File: src/rtl/in_port_pkg.sv
// Shared definitions for the IN-instruction input peripheral.
// Latency: n/a (types and constants only).
// Backpressure: n/a.
package in_port_pkg;

    // Width of the core data path that data_In feeds.
    localparam int WORD_W = 32;

    // FSM encoding. The values are fixed so that state dumps read the same
    // in every build.
    localparam logic [2:0] IDLE_ENC         = 3'd0;
    localparam logic [2:0] WAIT_RELEASE_ENC = 3'd1;
    localparam logic [2:0] WAIT_PRESS_ENC   = 3'd2;
    localparam logic [2:0] CAPTURE_ENC      = 3'd3;
    localparam logic [2:0] DONE_ENC         = 3'd4;

    typedef enum logic [2:0] {
        IDLE         = IDLE_ENC,
        WAIT_RELEASE = WAIT_RELEASE_ENC,
        WAIT_PRESS   = WAIT_PRESS_ENC,
        CAPTURE      = CAPTURE_ENC,
        DONE         = DONE_ENC
    } in_state_t;

    // True while the peripheral is waiting on the operator's button.
    function automatic logic is_waiting(input in_state_t st);
        return (st == WAIT_RELEASE) || (st == WAIT_PRESS);
    endfunction

endpackage

File: src/rtl/in_debounce.sv
// Synchronises the raw confirm button and debounces it into a stable level.
// Latency: SYNC_STAGES cycles of synchronisation plus DEBOUNCE_CYCLES of stable level.
// Backpressure: none; this block runs freely every cycle regardless of the FSM.
//
// Ports:
//   clock       system clock, all state on posedge
//   flag_Reset  asynchronous active-low reset
//   button      raw, bouncy, asynchronous push button (active-high)
//   btn_db      debounced button level
module in_debounce #(
    parameter int SYNC_STAGES     = 2,
    parameter int DEBOUNCE_CYCLES = 500000
) (
    input  logic clock,
    input  logic flag_Reset,
    input  logic button,
    output logic btn_db
);

    // A one-cycle debounce still needs a 1-bit counter to keep the logic uniform.
    localparam int CNT_W = (DEBOUNCE_CYCLES > 1) ? $clog2(DEBOUNCE_CYCLES) : 1;
    localparam logic [CNT_W-1:0] CNT_LAST = CNT_W'(DEBOUNCE_CYCLES - 1);

    logic [SYNC_STAGES-1:0] btn_sync;
    logic                   btn_s;
    logic [CNT_W-1:0]       cnt;

    // Plain shift-register synchroniser; bit 0 is the metastability-exposed stage.
    always_ff @(posedge clock or negedge flag_Reset) begin
        if (!flag_Reset) begin
            btn_sync <= '0;
        end else begin
            btn_sync <= {btn_sync[SYNC_STAGES-2:0], button};
        end
    end

    assign btn_s = btn_sync[SYNC_STAGES-1];

    // The counter measures how long btn_s has disagreed with the accepted
    // level. Any agreement restarts the measurement, so a bounce shorter than
    // DEBOUNCE_CYCLES never reaches btn_db.
    always_ff @(posedge clock or negedge flag_Reset) begin
        if (!flag_Reset) begin
            cnt    <= '0;
            btn_db <= 1'b0;
        end else if (btn_s == btn_db) begin
            cnt <= '0;
        end else if (cnt == CNT_LAST) begin
            btn_db <= btn_s;
            cnt    <= '0;
        end else begin
            cnt <= cnt + CNT_W'(1);
        end
    end

endmodule

File: src/rtl/in_port.sv
// IN-instruction peripheral: stalls the core until the operator confirms, then captures the switches.
// Latency: 3 cycles plus the debounced-press time from flag_In to the in_Ready pulse.
// Backpressure: holds stall high while waiting; no capture happens until a fresh release+press.
//
// Ports:
//   clock           system clock, all state on posedge
//   flag_Reset      asynchronous active-low reset
//   flag_In         IN instruction in execute (level, held while stall=1)
//   sign_Extend     1: sign-extend switches, 0: zero-extend
//   switches        raw asynchronous board switches
//   confirm_Button  raw active-high push button
//   data_In         last captured value, extended to 32 bits
//   in_Ready        one-cycle pulse, data_In updated this cycle
//   stall           freezes PC / register write while an IN is pending
//   waiting_Led     lit while waiting on the operator
module in_port
    import in_port_pkg::*;
#(
    parameter int DATA_W          = 16,
    parameter int DEBOUNCE_CYCLES = 500000,
    parameter int SYNC_STAGES     = 2
) (
    input  logic              clock,
    input  logic              flag_Reset,
    input  logic              flag_In,
    input  logic              sign_Extend,
    input  logic [DATA_W-1:0] switches,
    input  logic              confirm_Button,
    output logic [WORD_W-1:0] data_In,
    output logic              in_Ready,
    output logic              stall,
    output logic              waiting_Led
);

    in_state_t         state;
    logic              btn_db;
    logic [DATA_W-1:0] sw_sync [SYNC_STAGES];
    logic [DATA_W-1:0] sw_s;
    logic [WORD_W-1:0] sw_ext;

    in_debounce #(
        .SYNC_STAGES     (SYNC_STAGES),
        .DEBOUNCE_CYCLES (DEBOUNCE_CYCLES)
    ) u_debounce (
        .clock      (clock),
        .flag_Reset (flag_Reset),
        .button     (confirm_Button),
        .btn_db     (btn_db)
    );

    // Switches are only synchronised, not debounced: the operator sets them
    // well before pressing confirm, so they are static when sampled.
    always_ff @(posedge clock or negedge flag_Reset) begin
        if (!flag_Reset) begin
            for (int i = 0; i < SYNC_STAGES; i++) begin
                sw_sync[i] <= '0;
            end
        end else begin
            sw_sync[0] <= switches;
            for (int i = 1; i < SYNC_STAGES; i++) begin
                sw_sync[i] <= sw_sync[i-1];
            end
        end
    end

    assign sw_s = sw_sync[SYNC_STAGES-1];

    // Word extension of the synchronised switches.
    generate
        if (DATA_W >= WORD_W) begin : g_full_width
            assign sw_ext = sw_s[WORD_W-1:0];
        end else begin : g_extend
            assign sw_ext = sign_Extend ? {{(WORD_W-DATA_W){sw_s[DATA_W-1]}}, sw_s}
                                        : {{(WORD_W-DATA_W){1'b0}}, sw_s};
        end
    endgenerate

    // Control FSM. in_Ready and data_In are both set on the edge that enters
    // DONE, so the core sees a fresh value in the same cycle stall drops.
    always_ff @(posedge clock or negedge flag_Reset) begin
        if (!flag_Reset) begin
            state    <= IDLE;
            data_In  <= '0;
            in_Ready <= 1'b0;
        end else begin
            in_Ready <= 1'b0;
            case (state)
                IDLE: begin
                    if (flag_In) begin
                        state <= WAIT_RELEASE;
                    end
                end
                // Require a released button first so that a button still held
                // from the previous IN cannot confirm this one.
                WAIT_RELEASE: begin
                    if (!flag_In) begin
                        state <= IDLE;
                    end else if (!btn_db) begin
                        state <= WAIT_PRESS;
                    end
                end
                WAIT_PRESS: begin
                    if (!flag_In) begin
                        state <= IDLE;
                    end else if (btn_db) begin
                        state <= CAPTURE;
                    end
                end
                CAPTURE: begin
                    data_In  <= sw_ext;
                    in_Ready <= 1'b1;
                    state    <= DONE;
                end
                DONE: begin
                    // A still-high flag_In here is the next IN; IDLE restarts it.
                    state <= IDLE;
                end
                default: begin
                    state <= IDLE;
                end
            endcase
        end
    end

    // Stall is combinational so the very first IN cycle already freezes the
    // core; it drops in DONE so the IN retires and writes data_In.
    assign stall = ((state == IDLE) && flag_In)
                 || (state == WAIT_RELEASE)
                 || (state == WAIT_PRESS)
                 || (state == CAPTURE);

    assign waiting_Led = is_waiting(state);

endmodule

File: config.mk
export PLATFORM = asap7
export DESIGN_NAME = in_port
export DESIGN_NICKNAME = d
export VERILOG_FILES = /design/src/rtl/in_port_pkg.sv /design/src/rtl/in_debounce.sv /design/src/rtl/in_port.sv
export SDC_FILE = /design/constraint.sdc
export NUM_CORES = 1
export LEC_CHECK = 0
export BUFFER_PORTS_ARGS = -buffer_cell BUFx2_ASAP7_75t_R
export CORE_ASPECT_RATIO = 1.4
export CORE_MARGIN = 1
export CORE_UTILIZATION = 61
export CORNER = BC
export DETAILED_ROUTE_END_ITERATION = 16
export GPL_ROUTABILITY_DRIVEN = 0
export PLACE_DENSITY = 0.87
export SLEW_MARGIN = 20
export SYNTH_ARGS = -nofsm -noshare
export SYNTH_HDL_FRONTEND = slang
export SYNTH_SLANG_ARGS = --single-unit
export TNS_END_PERCENT = 1
File: constraint.sdc
# times in ps, capacitances in fF
create_clock -name clock -period 290 [get_ports clock]
set_input_delay 14.5 -clock clock [delete_from_list [all_inputs] [get_ports clock]]
set_output_delay 14.5 -clock clock [all_outputs]
set_load 10 [all_outputs]
File: asap7_excerpts/config.mk
# Some lines of asap7/config.mk
# A value set with ?= is a default, which the design's own settings replace.
export DONT_USE_CELLS          = *x1p*_ASAP7* *xp*_ASAP7*
export DONT_USE_CELLS          += SDF* ICG*
export PLACE_DENSITY ?= 0.60
export MIN_ROUTING_LAYER       ?= M2
export MIN_CLK_ROUTING_LAYER   ?= M4
export MAX_ROUTING_LAYER       ?= M7
File: asap7_excerpts/tech.lef
# Some lines of asap7/lef/asap7_tech_1x_201209.lef
LAYER M1
  TYPE ROUTING ;
  DIRECTION VERTICAL ;
  PITCH 0.036 ;
  WIDTH 0.018 ;
END M1
LAYER M2
  TYPE ROUTING ;
  DIRECTION HORIZONTAL ;
  WIDTH 0.018 ;
  PITCH 0.045 0.036 ;
END M2
LAYER M3
  TYPE ROUTING ;
  DIRECTION VERTICAL ;
  PITCH 0.036 ;
  WIDTH 0.018 ;
END M3
LAYER M4
  TYPE ROUTING ;
  DIRECTION HORIZONTAL ;
  PITCH 0.048 ;
  WIDTH 0.024 ;
END M4
LAYER M5
  TYPE ROUTING ;
  DIRECTION VERTICAL ;
  PITCH 0.048 ;
  WIDTH 0.024 ;
END M5
LAYER M6
  TYPE ROUTING ;
  DIRECTION HORIZONTAL ;
  PITCH 0.064 ;
  WIDTH 0.032 ;
END M6
LAYER M7
  TYPE ROUTING ;
  DIRECTION VERTICAL ;
  PITCH 0.064 ;
  WIDTH 0.032 ;
  TYPE ROUTING ;
  DIRECTION VERTICAL ;
END M7
# Some lines of asap7/lef/asap7sc7p5t_28_R_1x_220121a.lef
SITE asap7sc7p5t
  CLASS CORE ;
  SIZE 0.054 BY 0.270 ;
END asap7sc7p5t
File: asap7_excerpts/setRC.tcl
# Some lines of asap7/setRC.tcl
# Resistance in kohm and capacitance in fF, per um of wire. Final timing uses extracted values instead.
set_layer_rc -layer M2 -resistance 4.62311E-02 -capacitance 1.84542E-01
set_layer_rc -layer M3 -resistance 3.63251E-02 -capacitance 1.53955E-01
set_layer_rc -layer M4 -resistance 2.03083E-02 -capacitance 1.89434E-01
set_layer_rc -layer M5 -resistance 1.93005E-02 -capacitance 1.71593E-01
set_layer_rc -layer M6 -resistance 1.18619E-02 -capacitance 1.76146E-01
set_layer_rc -layer M7 -resistance 1.25311E-02 -capacitance 1.47030E-01
set_wire_rc -signal -resistance 3.23151E-02 -capacitance 1.73323E-01
set_wire_rc -clock -resistance 5.13971E-02 -capacitance 1.44549E-01
File: asap7_excerpts/cells.lib
/* An excerpt, not the whole library; the values are those that the flow read. Cells: for some kinds
   of gate, the type with the most instances after synthesis (run 1). Some cells of the worst setup
   path after synthesis (run 1) are included. Delay tables are given for some arcs of that path, cut
   to the rows and columns near its slews and loads. The other tables are samples, cut to their
   first index points. Units and nominal conditions, the same in each file, are given once. Other
   cells, attributes and tables are omitted. */
/* asap7/lib/NLDM/asap7sc7p5t_INVBUF_RVT_FF_nldm_220122.lib.gz */
library (asap7sc7p5t_INVBUF_RVT_FF_nldm_211120) {
  delay_model : table_lookup;
  capacitive_load_unit (1,ff);
  leakage_power_unit : "1pW";
  time_unit : "1ps";
  voltage_unit : "1V";
  nom_temperature : 0;
  nom_voltage : 0.77;
  operating_conditions (PVT_0P77V_0C) {
    process : 1;
    temperature : 0;
    voltage : 0.77;
  }
  lu_table_template (delay_template_7x7_x1) {
    variable_1 : input_net_transition;
    variable_2 : total_output_net_capacitance;
  }
  cell (BUFx2_ASAP7_75t_R) {
    area : 0.0729;
    leakage_power () {
      value : 86.9786;
    }
    pin (Y) {
      direction : output;
      function : "A";
    }
    pin (A) {
      direction : input;
      capacitance : 0.577042;
    }
  }
  cell (BUFx6f_ASAP7_75t_R) {
    area : 0.1458;
    pin (Y) {
      direction : output;
      function : "A";
      timing () {
        related_pin : "A";
        timing_sense : positive_unate;
        timing_type : combinational;
        cell_fall (delay_template_7x7_x1) {
          index_1 ("10, 20");
          index_2 ("5.76, 11.52, 23.04");
          values ( \
            "14.9841, 17.745, 22.5971", \
            "18.0847, 20.795, 25.6444" \
          );
        }
      }
    }
    pin (A) {
      direction : input;
      capacitance : 1.33316;
    }
  }
  cell (INVx1_ASAP7_75t_R) {
    area : 0.04374;
    leakage_power () {
      value : 32.6162;
    }
    pin (Y) {
      direction : output;
      function : "!A";
    }
    pin (A) {
      direction : input;
      capacitance : 0.683716;
    }
  }
}
/* asap7/lib/NLDM/asap7sc7p5t_SIMPLE_RVT_FF_nldm_211120.lib.gz */
library (asap7sc7p5t_SIMPLE_RVT_FF_nldm_250407) {
  lu_table_template (delay_template_7x7) {
    variable_1 : input_net_transition;
    variable_2 : total_output_net_capacitance;
  }
  cell (AND4x2_ASAP7_75t_R) {
    area : 0.11664;
    pin (Y) {
      direction : output;
      function : "(A * B * C * D)";
      timing () {
        related_pin : "C";
        timing_sense : positive_unate;
        timing_type : combinational;
        cell_fall (delay_template_7x7) {
          index_1 ("5, 10, 20");
          index_2 ("1.44, 2.88");
          values ( \
            "13.2286, 15.3697", \
            "14.9446, 17.0871", \
            "18.1571, 20.2984" \
          );
        }
      }
    }
    pin (A) {
      direction : input;
      capacitance : 0.656848;
    }
    pin (B) {
      direction : input;
      capacitance : 0.613642;
    }
    pin (C) {
      direction : input;
      capacitance : 0.611367;
    }
    pin (D) {
      direction : input;
      capacitance : 0.629098;
    }
  }
  cell (OR4x1_ASAP7_75t_R) {
    area : 0.10206;
    pin (Y) {
      direction : output;
      function : "(A) + (B) + (C) + (D)";
      timing () {
        related_pin : "B";
        timing_sense : positive_unate;
        timing_type : combinational;
        cell_fall (delay_template_7x7) {
          index_1 ("10, 20, 40, 80");
          index_2 ("0.72, 1.44, 2.88");
          values ( \
            "24.6858, 27.5613, 32.2623", \
            "26.8262, 29.6945, 34.3977", \
            "30.6761, 33.656, 38.4304", \
            "36.7553, 39.7957, 44.6894" \
          );
        }
      }
    }
    pin (A) {
      direction : input;
      capacitance : 0.65693;
    }
    pin (B) {
      direction : input;
      capacitance : 0.613645;
    }
    pin (C) {
      direction : input;
      capacitance : 0.612334;
    }
    pin (D) {
      direction : input;
      capacitance : 0.630443;
    }
  }
  cell (OR5x1_ASAP7_75t_R) {
    area : 0.11664;
    pin (Y) {
      direction : output;
      function : "(A) + (B) + (C) + (D) + (E)";
      timing () {
        related_pin : "D";
        timing_sense : positive_unate;
        timing_type : combinational;
        cell_fall (delay_template_7x7) {
          index_1 ("5, 10");
          index_2 ("0.72, 1.44");
          values ( \
            "31.0154, 34.1902", \
            "31.9488, 35.1254" \
          );
        }
      }
    }
    pin (A) {
      direction : input;
      capacitance : 0.56734;
    }
    pin (B) {
      direction : input;
      capacitance : 0.522478;
    }
    pin (C) {
      direction : input;
      capacitance : 0.520474;
    }
    pin (D) {
      direction : input;
      capacitance : 0.52088;
    }
    pin (E) {
      direction : input;
      capacitance : 0.561649;
    }
  }
}
/* asap7/lib/NLDM/asap7sc7p5t_SEQ_RVT_FF_nldm_220123.lib */
library (asap7sc7p5t_SEQ_RVT_FF_nldm_220123) {
  lu_table_template (delay_template_7x7) {
    variable_1 : input_net_transition;
    variable_2 : total_output_net_capacitance;
  }
  power_lut_template (passive_power_template_7x1) {
    variable_1 : input_transition_time;
  }
  cell (DFFASRHQNx1_ASAP7_75t_R) {
    area : 0.37908;
    leakage_power () {
      value : 190.671;
    }
    pin (QN) {
      direction : output;
      function : "IQN";
      timing () {
        related_pin : "CLK";
        timing_sense : non_unate;
        timing_type : rising_edge;
        cell_fall (delay_template_7x7) {
          index_1 ("5, 10, 20");
          index_2 ("1.44, 2.88, 5.76, 11.52");
          values ( \
            "40.4407, 46.7566, 56.3899, 71.9257", \
            "41.9779, 48.2945, 57.9249, 73.4601", \
            "44.7739, 51.0991, 60.73, 76.2625" \
          );
        }
      }
    }
    pin (CLK) {
      direction : input;
      capacitance : 0.503152;
      internal_power () {
        when : "(!D * !RESETN * !SETN * !QN)";
        rise_power (passive_power_template_7x1) {
          index_1 ("5, 10");
          values ( \
            "0.3345, 0.32966" \
          );
        }
      }
    }
    pin (D) {
      direction : input;
      capacitance : 0.623429;
    }
    pin (RESETN) {
      direction : input;
      capacitance : 0.802909;
    }
    pin (SETN) {
      direction : input;
      capacitance : 1.16446;
    }
    ff (IQN,IQNN) {
      clear : "!SETN";
      clocked_on : "CLK";
      next_state : "!D";
      preset : "!RESETN";
    }
  }
}
* The excerpt's cells in the synthesized netlist (run 1)
Instances and area:
- DFFASRHQNx1 | count 75, area of all instances 28.431 µm²
- INVx1 | count 55, area of all instances 2.406 µm²
- BUFx2 | count 24, area of all instances 1.750 µm²
- OR4x1 | count 9, area of all instances 0.919 µm²
- BUFx6f | count 4, area of all instances 0.583 µm²
- OR5x1 | count 3, area of all instances 0.350 µm²
- AND4x2 | count 2, area of all instances 0.233 µm²
- types not in the excerpt (22) | count 104, area of all instances 10.760 µm²
- total | count 276, area of all instances 45.431 µm²

* Slew, load and delay along the worst setup path after synthesis (run 1)
Ideal clock, no wire load.
Start of the path: path type register to register, clock arrival at the launching flip-flop 0.0 ps
Arc by arc:
- DFFASRHQNx1 | arc CLK->QN, transitions rise->fall, input slew 0.0 ps, output load 4.21 fF, arc delay 49.7 ps, output arrival 49.7 ps
- OR4x1 | arc B->Y, transitions fall->fall, input slew 33.1 ps, output load 1.33 fF, arc delay 31.8 ps, output arrival 81.5 ps
- BUFx6f | arc A->Y, transitions fall->fall, input slew 13.5 ps, output load 6.84 fF, arc delay 16.6 ps, output arrival 98.1 ps
- OR4x1 | arc C->Y, transitions fall->fall, input slew 9.3 ps, output load 1.33 fF, arc delay 28.2 ps, output arrival 126.3 ps
- BUFx6f | arc A->Y, transitions fall->fall, input slew 13.1 ps, output load 6.92 fF, arc delay 16.5 ps, output arrival 142.8 ps
- OR5x1 | arc D->Y, transitions fall->fall, input slew 9.4 ps, output load 0.60 fF, arc delay 31.3 ps, output arrival 174.1 ps
- AND4x2 | arc C->Y, transitions fall->fall, input slew 10.8 ps, output load 0.62 fF, arc delay 14.0 ps, output arrival 188.1 ps
At the end point: arrival time 188.1 ps, required time 285.1 ps, slack 97.0 ps

==> impl_results.md, run 1 <==
* First-pass GRT wire length at roughly 1400 µm
* Tcrit/Tclk final at between 70% and 80%
* Hold WC Path Type: in -> async
* FP Rows at 37
* Hpwl dp at between 500 and 600 µm
* Via count at about 3,200
* Post-Syn Area at 45.43 µm²
* I/O pin cnt at 56
* Tightest Pin Transition at 144.1 ps
* RSZ-0062 raised after global routing: no
* Area Overhead vs Synth at 31.71%
* Crit start category: flop
* Final routed DRC violation total at 0
* Pwr Density at between 20,000 and 25,000 mW/mm²
* Core ar. at ~72 µm²
* CTS sink count at 75
* Vias in the first global route at 3,046
* Clock latency on the worst-skew pair at ~48 ps
* GR Util All Layers at 9.864%
* Post-synthesis cell type count at 29
* Fin crit period at around 220 ps
* Max Freq at between 4000 and 5000 MHz
* Initial Utilization at about 63%
* Post-CTS Setup Bufs at 0
* Required @ worst endpoint at 336 ps
* Critical Path AT at between 200 and 300 ps
* CP max FO at 8
* CTS root buf: BUFx2
* Final setup skew at between 3 and 4 ps
* Total Neg Setup Slack at 0 ps
* Async S/R FF share, synth at 100.0%
* Max_cap viols at 0
* Yosys top cell area share at between 60% and 70%
* Placement Cell Area at 52.74 µm²
* Die area at about 110 µm²
* Max Buffers Root-to-Sink at 2
* Final Hold Vio Count at 0
* Sequential fraction of the synthesis area at 62.58%
* Slowest stage cell, crit path: DFFASRHQNx1
* Diode count at 0
* FF-to-FF path depth at 4
* Final ANT Viol Nets at 0
* Ys flop type: DFFASRHQNx1
* IO buf count at 55
* Syn_area_per_cell at ~0.16 µm²
* Post-Route WL at approximately 850 µm
* Yosys reg bits at 75
* CTS tree: done
* Most frequent cell on the critical path: OR4x1
* Ys Warns at 1
* Largest net degree at the start of global routing at 40
* TritonCTS Buffers at 9
* Max IR drop VDD at 0.008487 V
* Crit path cell chain: OR4x1, OR4x1, OR5x1, AND4x2
* Post-Synthesis Cells at about 280
* Total power at ~1200 µW
* Gr ovfl total at 0
* Die H at 12.21 µm
* Clock Pin Slew Worst Setup and Hold Paths at 26 ps
* Leak at approximately 0.025 µW
* Synth area leader: DFFASRHQNx1
* WL per Instance at about 1.6 µm
* Crit. End Element: flop
* TritonRoute pass-1 iters at 3
* CP peak stage delay at 58 ps
* Final setup vio count at 0
* Ranking of synthesized cells by area: DFFASRHQNx1 (63%), INVx1 (5.3%), NAND2x1 (4.2%), BUFx2 (3.9%), OA21x2 (3.6%)
* Critical path class: reg -> reg
* H-Tree Depth at 3
* Relative slew slack at 54.96%
* Vias per inst at between 5 and 6
* Status: completed
* Die Width at slightly above 9 µm
* Layout cell share with drive strength beyond 1 at between 30% and 40%
* Max-slew violations at 0
* DRT iter0 DRCs at 50
* Final instance area at between 50 and 60 µm²
* Final Net Count at approximately 490
sequential cells by signal, summed over array words and instances, names as in the netlist:
signal	flops
u_debounce.cnt	19
sw_s	16
in_Ready	1
state	3
u_debounce.btn_sync	2
data_In	17
sw_sync	16
u_debounce.btn_db	1
cell type report:
cell class	instances	area, µm²
tap	74	2.158
inverter	55	2.406
clock buffer	12	1.239
clock inverter	3	0.2479
multi-input combinational	117	12.22
tie	75	3.281
fill	297	12.45
timing repair buffer	134	9.856
sequential	75	28.43
per-stage QoR:
stage                     hold WS (ps)  instances  setup WS [ps]  util [%]
final                            1.563        545          72.47     82.78
after global routing             6.530        545          68.59     82.78
after CTS                        9.191        545          74.61     82.78
after detailed placement         15.62        453          78.83     72.95
after global placement           15.59        453          81.91     72.95
after floorplan                 -2.404        350          96.99         -
critical path, delay by kind of cell, from the launching register on:
| kind | cells | cell delay (ps) |
|---|---|---|
| and+or+nand+nor | 4 | 156 |
| DFF | 1 | 58 |
where the power goes:
group / total (µW) / internal (µW) / switching, µW
Sequential: 405 / 382 / 23.0
Combinational: 584 / 165 / 419
Clock: 238 / 102 / 136
Total: 1230 / 648 / 578
what timing repair did:
action / CTS / global route
hold buffers: 77 / 0
gates resized for setup: 0 / 0
hold endpoints to repair: 60 / 0
synth_stat cells, types with 4 or more instances:
| cell | count |
|---|---|
| AND2x2 | 5 |
| BUFx6f | 4 |
| AO21x1 | 4 |
| OAI21x1 | 6 |
| DFFASRHQNx1 | 75 |
| INVx1 | 55 |
| NAND2x1 | 22 |
| OR3x1 | 7 |
| BUFx2 | 24 |
| AND3x1 | 13 |
| AND4x1 | 7 |
| OR4x1 | 9 |
| OA21x2 | 16 |
layout by cell type, fill, tap and decap left out, drive strengths merged, types with 6 or more instances in the layout:
cell,count
DFFASRHQN,75
BUF,146
OA21,16
AND3,13
AND4,9
NAND2,22
INV,58
OAI21,6
OR4,10
OR3,8
TIEHI,75
kinds of logic after synthesis:
logic type / after synthesis / share of synthesized area, %
compound gates: 30 / 7.445
other cells: 1 / 0.09628
buf+inv: 83 / 10.43
simple gates: 80 / 17.01
flops: 75 / 62.58
xor+xnor: 6 / 2.150
fa+ha+maj: 1 / 0.2888
worst paths after layout:
| kind | startpoint | end | slack (ps) |
|---|---|---|---|
| hold reg to reg | sw_sync[16] | sw_s[0] | 29 |
| min in group clock | confirm_Button | u_debounce.btn_sync[0] | 11 |
| hold / removal | flag_Reset | data_In[11] | 2 |
| setup / recovery | u_debounce.cnt[5] | u_debounce.cnt[18] | 72 |
| max in group asynchronous | flag_Reset | u_debounce.btn_db | 197 |
| setup reg to reg | u_debounce.cnt[5] | u_debounce.cnt[18] | 72 |
metal layers:
| layer | track usage (%) | wire length [µm] | part of all wire, % | vias up |
|---|---|---|---|---|
| M7 | 0 | 0 | 0 | - |
| M6 | 0 | 0 | 0 | 0 |
| M5 | 4.268 | 50 | 5.9 | 0 |
| M4 | 3.440 | 77 | 9.0 | 62 |
| M3 | 22.62 | 483 | 57 | 244 |
| M2 | 17.80 | 243 | 28 | 1720 |
| M1 | - | - | - | 1162 |
Note: power is estimated with default switching activity, not from simulation.
==> run 2, diff against run 1 <==
--- a/config.mk
+++ b/config.mk
@@ -5,14 +5,15 @@
 export SDC_FILE = /design/constraint.sdc
 export NUM_CORES = 1
 export LEC_CHECK = 0
+export ABC_AREA = 1
 export BUFFER_PORTS_ARGS = -buffer_cell BUFx2_ASAP7_75t_R
 export CORE_ASPECT_RATIO = 1.4
 export CORE_MARGIN = 1
-export CORE_UTILIZATION = 61
+export CORE_UTILIZATION = 51
 export CORNER = BC
 export DETAILED_ROUTE_END_ITERATION = 16
 export GPL_ROUTABILITY_DRIVEN = 0
-export PLACE_DENSITY = 0.87
+export PLACE_DENSITY = 0.78
 export SLEW_MARGIN = 20
 export SYNTH_ARGS = -nofsm -noshare
 export SYNTH_HDL_FRONTEND = slang
==> constraint.sdc (replaced) <==
# times in ps, capacitances in fF
create_clock -name clock -period 190 [get_ports clock]
set_input_delay 9.5 -clock clock [delete_from_list [all_inputs] [get_ports clock]]
set_output_delay 9.5 -clock clock [all_outputs]
set_load 10 [all_outputs]
==> run 2 against run 1 <==
Effect of this change:
- sequential share of layout area down 2.9 points
- critical path type is now reg -> out
- largest cell class unchanged
- wire length decreased by 4.8%
- area after synthesis rose by 4.0%
==> impl_results.md, run 2 <==
* Status: completed
* Post-Syn Area at about 47 µm²
* Final Net Count at 520
* FF-to-FF path depth at 5
* I/O pin cnt at 56
* Bufs and invs on worst path at 2
* Max_cap viols at 0
* CP max FO at 3
* Most common cell after layout, fill and taps aside: BUFx2
* Layout cell share with drive strength beyond 1 at ~37%
* Diode count at 0
* Final ANT Viol Nets at 0
* Crit path cell chain: INVx1, AND3x1, AO21x1, BUFx3
* Crit start category: flop
* IO buf count at 55
* Sequential fraction of the synthesis area at 60.17%
* TritonRoute pass-1 iters at 2
* Vias in the first global route at just over 3,000
* Total Neg Setup Slack at 0 ps
* Largest net degree at the start of global routing at 40
* Yosys top cell area share at 60.17%
* CP peak stage delay at ~44 ps
* Syn_area_per_cell at 0.1607 µm²
* Post-Route WL at 813 µm
* Final routed DRC violation total at 0
* GR Util All Layers at 8.021%
* Total power at 1948 µW
* Hold WC Path Type: in -> async
* CP delay by family, top: flip-flops
* Clock latency on the worst-skew pair at 47 ps
* H-Tree Depth at 3
* Final setup skew at between 3 and 4 ps
* Critical path depth in cells at 4
* Setup WS post-layout at 8.142 ps
* Die Width at slightly above 10 µm
* Final Hold Vio Count at 0
* Count leader, synth: DFFASRHQNx1
* Hpwl dp at roughly 540 µm
* Initial Utilization at 52.70%
* Filler cells at 427
* Yosys reg bits at between 70 and 80
* Required @ worst endpoint at 181 ps
* Most frequent cells in the layout: BUFx2 (130), DFFASRHQNx1 (75), TIEHIx1 (75)
* Die area at approximately 140 µm²
* Final setup vio count at 0
* Max Buffers Root-to-Sink at 2
* RSZ-0062 raised after global routing: no
* Max Freq at 5499 MHz
* Critical Path AT at approximately 170 ps
* Core ar. at between 80 and 90 µm²
* Tcrit/Tclk final at 95.71%
* Most flop-heavy register: u_debounce.cnt
* DRT iter0 DRCs at 35
* CTS tree: done
* Worst slack, placed at approximately 19 ps
* FP Rows at between 40 and 50
* Area Overhead vs Synth at 34.90%
* CTS sink count at between 70 and 80
* TritonCTS Buffers at 9
* Clock Pin Slew Worst Setup and Hold Paths at between 15 and 20 ps
* Relative slew slack at 78.81%
* Max IR drop VDD at approximately 0.011 V
* R2R setup slack at 14 ps
* Tightest Pin Transition at ~68 ps
* Post-Synthesis Cells at roughly 290
* Hold_ws at 3.577 ps
* First-pass GRT wire length at 1378 µm
* Ys Warns at 1
* Post-synthesis cell type count at 28
* Slowest stage cell, crit path: DFFASRHQNx1
* Worst R2R End: u_debounce.cnt[15]
* Fin crit period at approximately 180 ps
* Largest registers: u_debounce.cnt: 19 flops, data_In: 17 flops
* Crit. End Element: output port
* Ys flop type: DFFASRHQNx1
* Critical path class: reg -> out
* Synth area leader: DFFASRHQNx1
* Placement Cell Area at between 50 and 60 µm²
* Max-slew violations at 0
* Via count at ~3,000
* Die H at about 13 µm
* CTS root buf: BUFx4
* Leak at 0.02673 µW
* Pwr Density at around 31,000 mW/mm²
* Async S/R FF share, synth at 100.0%
* Vias per inst at between 5 and 6
* Ranking of synthesized cells by area: DFFASRHQNx1 (60%), NOR2x1 (7.0%), INVx1 (5.1%), AO21x1 (4.1%), NAND2x1 (3.9%)
* Gr ovfl total at 0
* WL per Instance at 1.387 µm
* Final instance area at approximately 64 µm²
* Reg2reg start: u_debounce.cnt[8]
* Max FFs per register at 19
* Synth cell count leaders: DFFASRHQNx1 (75), INVx1 (55), NOR2x1 (38)
==> run 2: layout make-up <==
| type | instances | area [µm²] | area share, % |
|---|---|---|---|
| sequential | 75 | 28.43 | 44.60 |
| multi-input combinational | 142 | 14.74 | 23.12 |
| timing repair buffer | 139 | 10.40 | 16.31 |
| tie | 75 | 3.281 | 5.146 |
| inverter | 57 | 2.522 | 3.957 |
| tap | 82 | 2.391 | 3.751 |
| clock buffer | 14 | 1.808 | 2.836 |
| clock inverter | 2 | 0.1750 | 0.2745 |
==> run 2: worst max path at each step <==
stage | from | endpoint | slack (ps)
3_5_place_dp | u_debounce.cnt[8] | u_debounce.cnt[12] | 19
3_3_place_gp | u_debounce.cnt[8] | u_debounce.cnt[12] | 21
5_1_grt | state[0] | waiting_Led | 2
4_1_cts | state[2] | waiting_Led | 3
2_1_floorplan | u_debounce.cnt[3] | u_debounce.cnt[12] | 27
6_report | state[0] | waiting_Led | 8
==> run 2: routing by layer <==
layer,vias to the layer above,GRT usage [%],part of all wire (%),routed length [µm]
M1,1210,-,-,-
M2,1677,14.91,31,254
M3,137,17.77,56,456
M4,37,3.003,7.9,64
M5,2,3.413,4.7,38
M6,0,0,0,0
M7,-,0,0,0
==> run 2: stage by stage <==
step / cells / utilization [%]
after CTS: 585 / 70.98
after global placement: 493 / 62.57
final: 586 / 71.09
after floorplan: 368 / -
after global routing: 586 / 71.09
after detailed placement: 493 / 62.57
==> run 2: cell families after synthesis <==
logic type      count (synthesis)  synth area share, %
flops                          75                60.17
compound gates                 39                8.269
xor+xnor                        3                1.018
simple gates                  100                21.91
buf+inv                        76                8.547
other cells                     1              0.09256
==> run 2: power by group <==
group	leakage (µW)	switching, µW	internal [µW]
Clock	0.00162	205	243
Combinational	0.0167	636	260
Sequential	0.00838	36.8	568
==> run 2: worst min-delay path: stages <==
cell    delay, ps
BUFx2          10
BUFx2          11
BUFx2          16
BUFx6f         25
==> run 2: timing repair <==
item                                    CTS  global route
setup buffers                             1             1
gates resized for setup                   0             1
endpoints found under the hold margin    35             0
pin swaps                                 0             0
hold buffers                             75             0
endpoints found under the setup margin    1             1
==> run 3, diff against run 2 <==
--- a/config.mk
+++ b/config.mk
@@ -7,7 +7,7 @@
 export LEC_CHECK = 0
 export ABC_AREA = 1
 export BUFFER_PORTS_ARGS = -buffer_cell BUFx2_ASAP7_75t_R
-export CORE_ASPECT_RATIO = 1.4
+export CORE_ASPECT_RATIO = 1.2
 export CORE_MARGIN = 1
 export CORE_UTILIZATION = 51
 export CORNER = BC
==> run 3 against run 2 <==
Effect of this change:
- final cell count shrank 0.68%
- clock skew increased by 1.2 ps
- critical path depth is the same
- worst setup slack better by 2.3 ps
- count of clock-buffer cells in the layout is 3 lower
- total power down 4.9%
- sequential share of layout area increased by 0.31 points
- cell area is 0.69% lower
- utilization fell by 0.56 points
- hold slack gained 0.41 ps
- clock power shrank 21%
- critical endpoint unchanged
==> impl_results.md, run 3 (synthesis results as in run 2) <==
* Core ar. at 89.75 µm²
* H-Tree Depth at 3
* Most common cell after layout, fill and taps aside: BUFx2
* Final routed DRC violation total at 0
* CTS sink count at 75
* Reg area at ~28 µm²
* Max Buffers Root-to-Sink at 2
* Most frequent cells in the layout: BUFx2 (140), DFFASRHQNx1 (75), TIEHIx1 (75)
* Total Neg Setup Slack at 0 ps
* Gr ovfl total at 0
* Initial Utilization at between 50% and 60%
* Clk network pwr share at between 10% and 20%
* Die area at between 100 and 150 µm²
* Combinational power share at 48.2%
* Area occupied by multi-input gates at around 15 µm²
* Final core occ at 70.53%
* Final Net Count at about 520
* DRT iter0 DRCs at 36
* Die H at 12.54 µm
* Required @ worst endpoint at around 180 ps
* Area Overhead vs Synth at 33.97%
* FF-to-FF path depth at 5
* WL M2 at about 240 µm
* I/O pin cnt at 56
* Diode count at 0
* Final instance area at approximately 63 µm²
* Hpwl dp at around 550 µm
* Post-Route WL at 804 µm
* Most flop-heavy register: u_debounce.cnt
* Max_cap viols at 0
* Max FFs per register at 19
* Filler cells at 450
* HP Start: flag_In
* Int Pwr at slightly below 1000 µW
* CTS tree: done
* R2R setup slack at ~12 ps
* Critical Path AT at about 170 ps
* Status: completed
* Placed cell count at approximately 490
* Worst R2R End: u_debounce.cnt[15]
* Final setup skew at between 4 and 5 ps
* M3 Wirelength at between 400 and 500 µm
* Clock Pin Slew Worst Setup and Hold Paths at ~27 ps
* GR Util All Layers at under 10%
* Worst Hold End: state[1]
* Largest registers: u_debounce.cnt: 19 flops, data_In: 17 flops
* Via count at 3,088
* M2 usage at about 15%
* Max IR drop VDD at roughly 0.011 V
* CP max FO at 3
* First-pass GRT wire length at roughly 1300 µm
* Crit start category: flop
* Placement Cell Area at ~56 µm²
* IO buf count at 55
* Reg2reg start: u_debounce.cnt[8]
* Die Width at 10.79 µm
* Worst Hold Path Cells at 4
* Final setup vio count at 0
* Switching power at slightly below 900 µW
* GRT M3 Usage at between 10% and 20%
* Max Freq at between 5000 and 6000 MHz
* M4 Routed Length at just under 80 µm
* Critical path class: reg -> out
* Max-slew violations at 0
* Tcrit/Tclk final at a little over nine tenths
* Relative slew slack at between 70% and 80%
* Pwr Density at a little under 30,000 mW/mm²
* CTS root buf: BUFx2
* Hold WC Path Type: in -> reg
* Fin crit period at 179.6 ps
* Leak at about 0.026 µW
* TritonRoute pass-1 iters at 4
* Layout cell share with drive strength beyond 1 at approximately 37%
* Crit. End Element: output port
* Clock latency on the worst-skew pair at approximately 48 ps
* WL per Instance at between 1 and 1.5 µm
* RSZ-0062 raised after global routing: no
* FP Rows at 38
* Fin cells at a little under 600
* GR Util M4 at under 10%
* Final ANT Viol Nets at 0
* Largest net degree at the start of global routing at 27
* Vias in the first global route at between 3,000 and 4,000
* Vias per inst at 5.306
* Tightest Pin Transition at about 75 ps
* Gr busiest metal: M3
* Flop pwr share at 32.6%
* Sw frac at 47.90%
* TritonCTS Buffers at 9
* Final Hold Vio Count at 0
## run 3: area by class of cell
class	instances	share of cell area, %
tie	75	5.182
timing repair buffer	141	16.74
clock inverter	5	0.6679
sequential	75	44.91
tap	76	3.501
inverter	57	4.030
multi-input combinational	142	23.28
clock buffer	11	1.681
## run 3: through the flow
step                      power, µW  hold slack, ps  setup WS, ps
after floorplan                1332          -7.404         26.88
after global placement         1453           10.59         20.82
after detailed placement       1464           10.64         18.90
after CTS                      1853           1.794         1.545
after global routing           1905           2.041         3.231
final                          1852           3.989         10.44
## run 3: timing repair
| action | 4_1_cts | 5_1_grt |
|---|---|---|
| endpoints found under the hold margin | 43 | 0 |
| setup buffers | 1 | 0 |
| pin swaps | 0 | 0 |
| resized for setup | 0 | 3 |
| endpoints found under the setup margin | 1 | 1 |
| hold buffers | 77 | 0 |
| cloned | 0 | 0 |
## run 3: how the worst max path moves through the flow
| stage | startpoint | end | slack (ps) |
|---|---|---|---|
| 2_1_floorplan | u_debounce.cnt[3] | u_debounce.cnt[12] | 27 |
| 3_3_place_gp | u_debounce.cnt[8] | u_debounce.cnt[12] | 21 |
| 3_5_place_dp | u_debounce.cnt[4] | u_debounce.cnt[15] | 19 |
| 4_1_cts | state[2] | waiting_Led | 2 |
| 5_1_grt | state[0] | waiting_Led | 3 |
| 6_report | state[0] | waiting_Led | 10 |
## run 3: metal layers
metal,up-vias,share of wire [%]
M1,1214,-
M2,1679,30
M3,159,55
M4,36,9.7
M5,0,5.1
M6,0,0
M7,-,0
## run 3: critical path, cell delays in order (launching register included)
cell	delay [ps]
DFFASRHQNx1	50
INVx2	14
AND3x1	24
AO21x1	14
BUFx3	21
## run 3: power groups by stage
stage	Clock [µW]	Combinational, µW	Sequential [µW]
3_5_place_dp	0	842	622
5_1_grt	378	919	609
3_3_place_gp	0	833	619
6_report	355	893	604
4_1_cts	360	891	603
2_1_floorplan	0	714	618
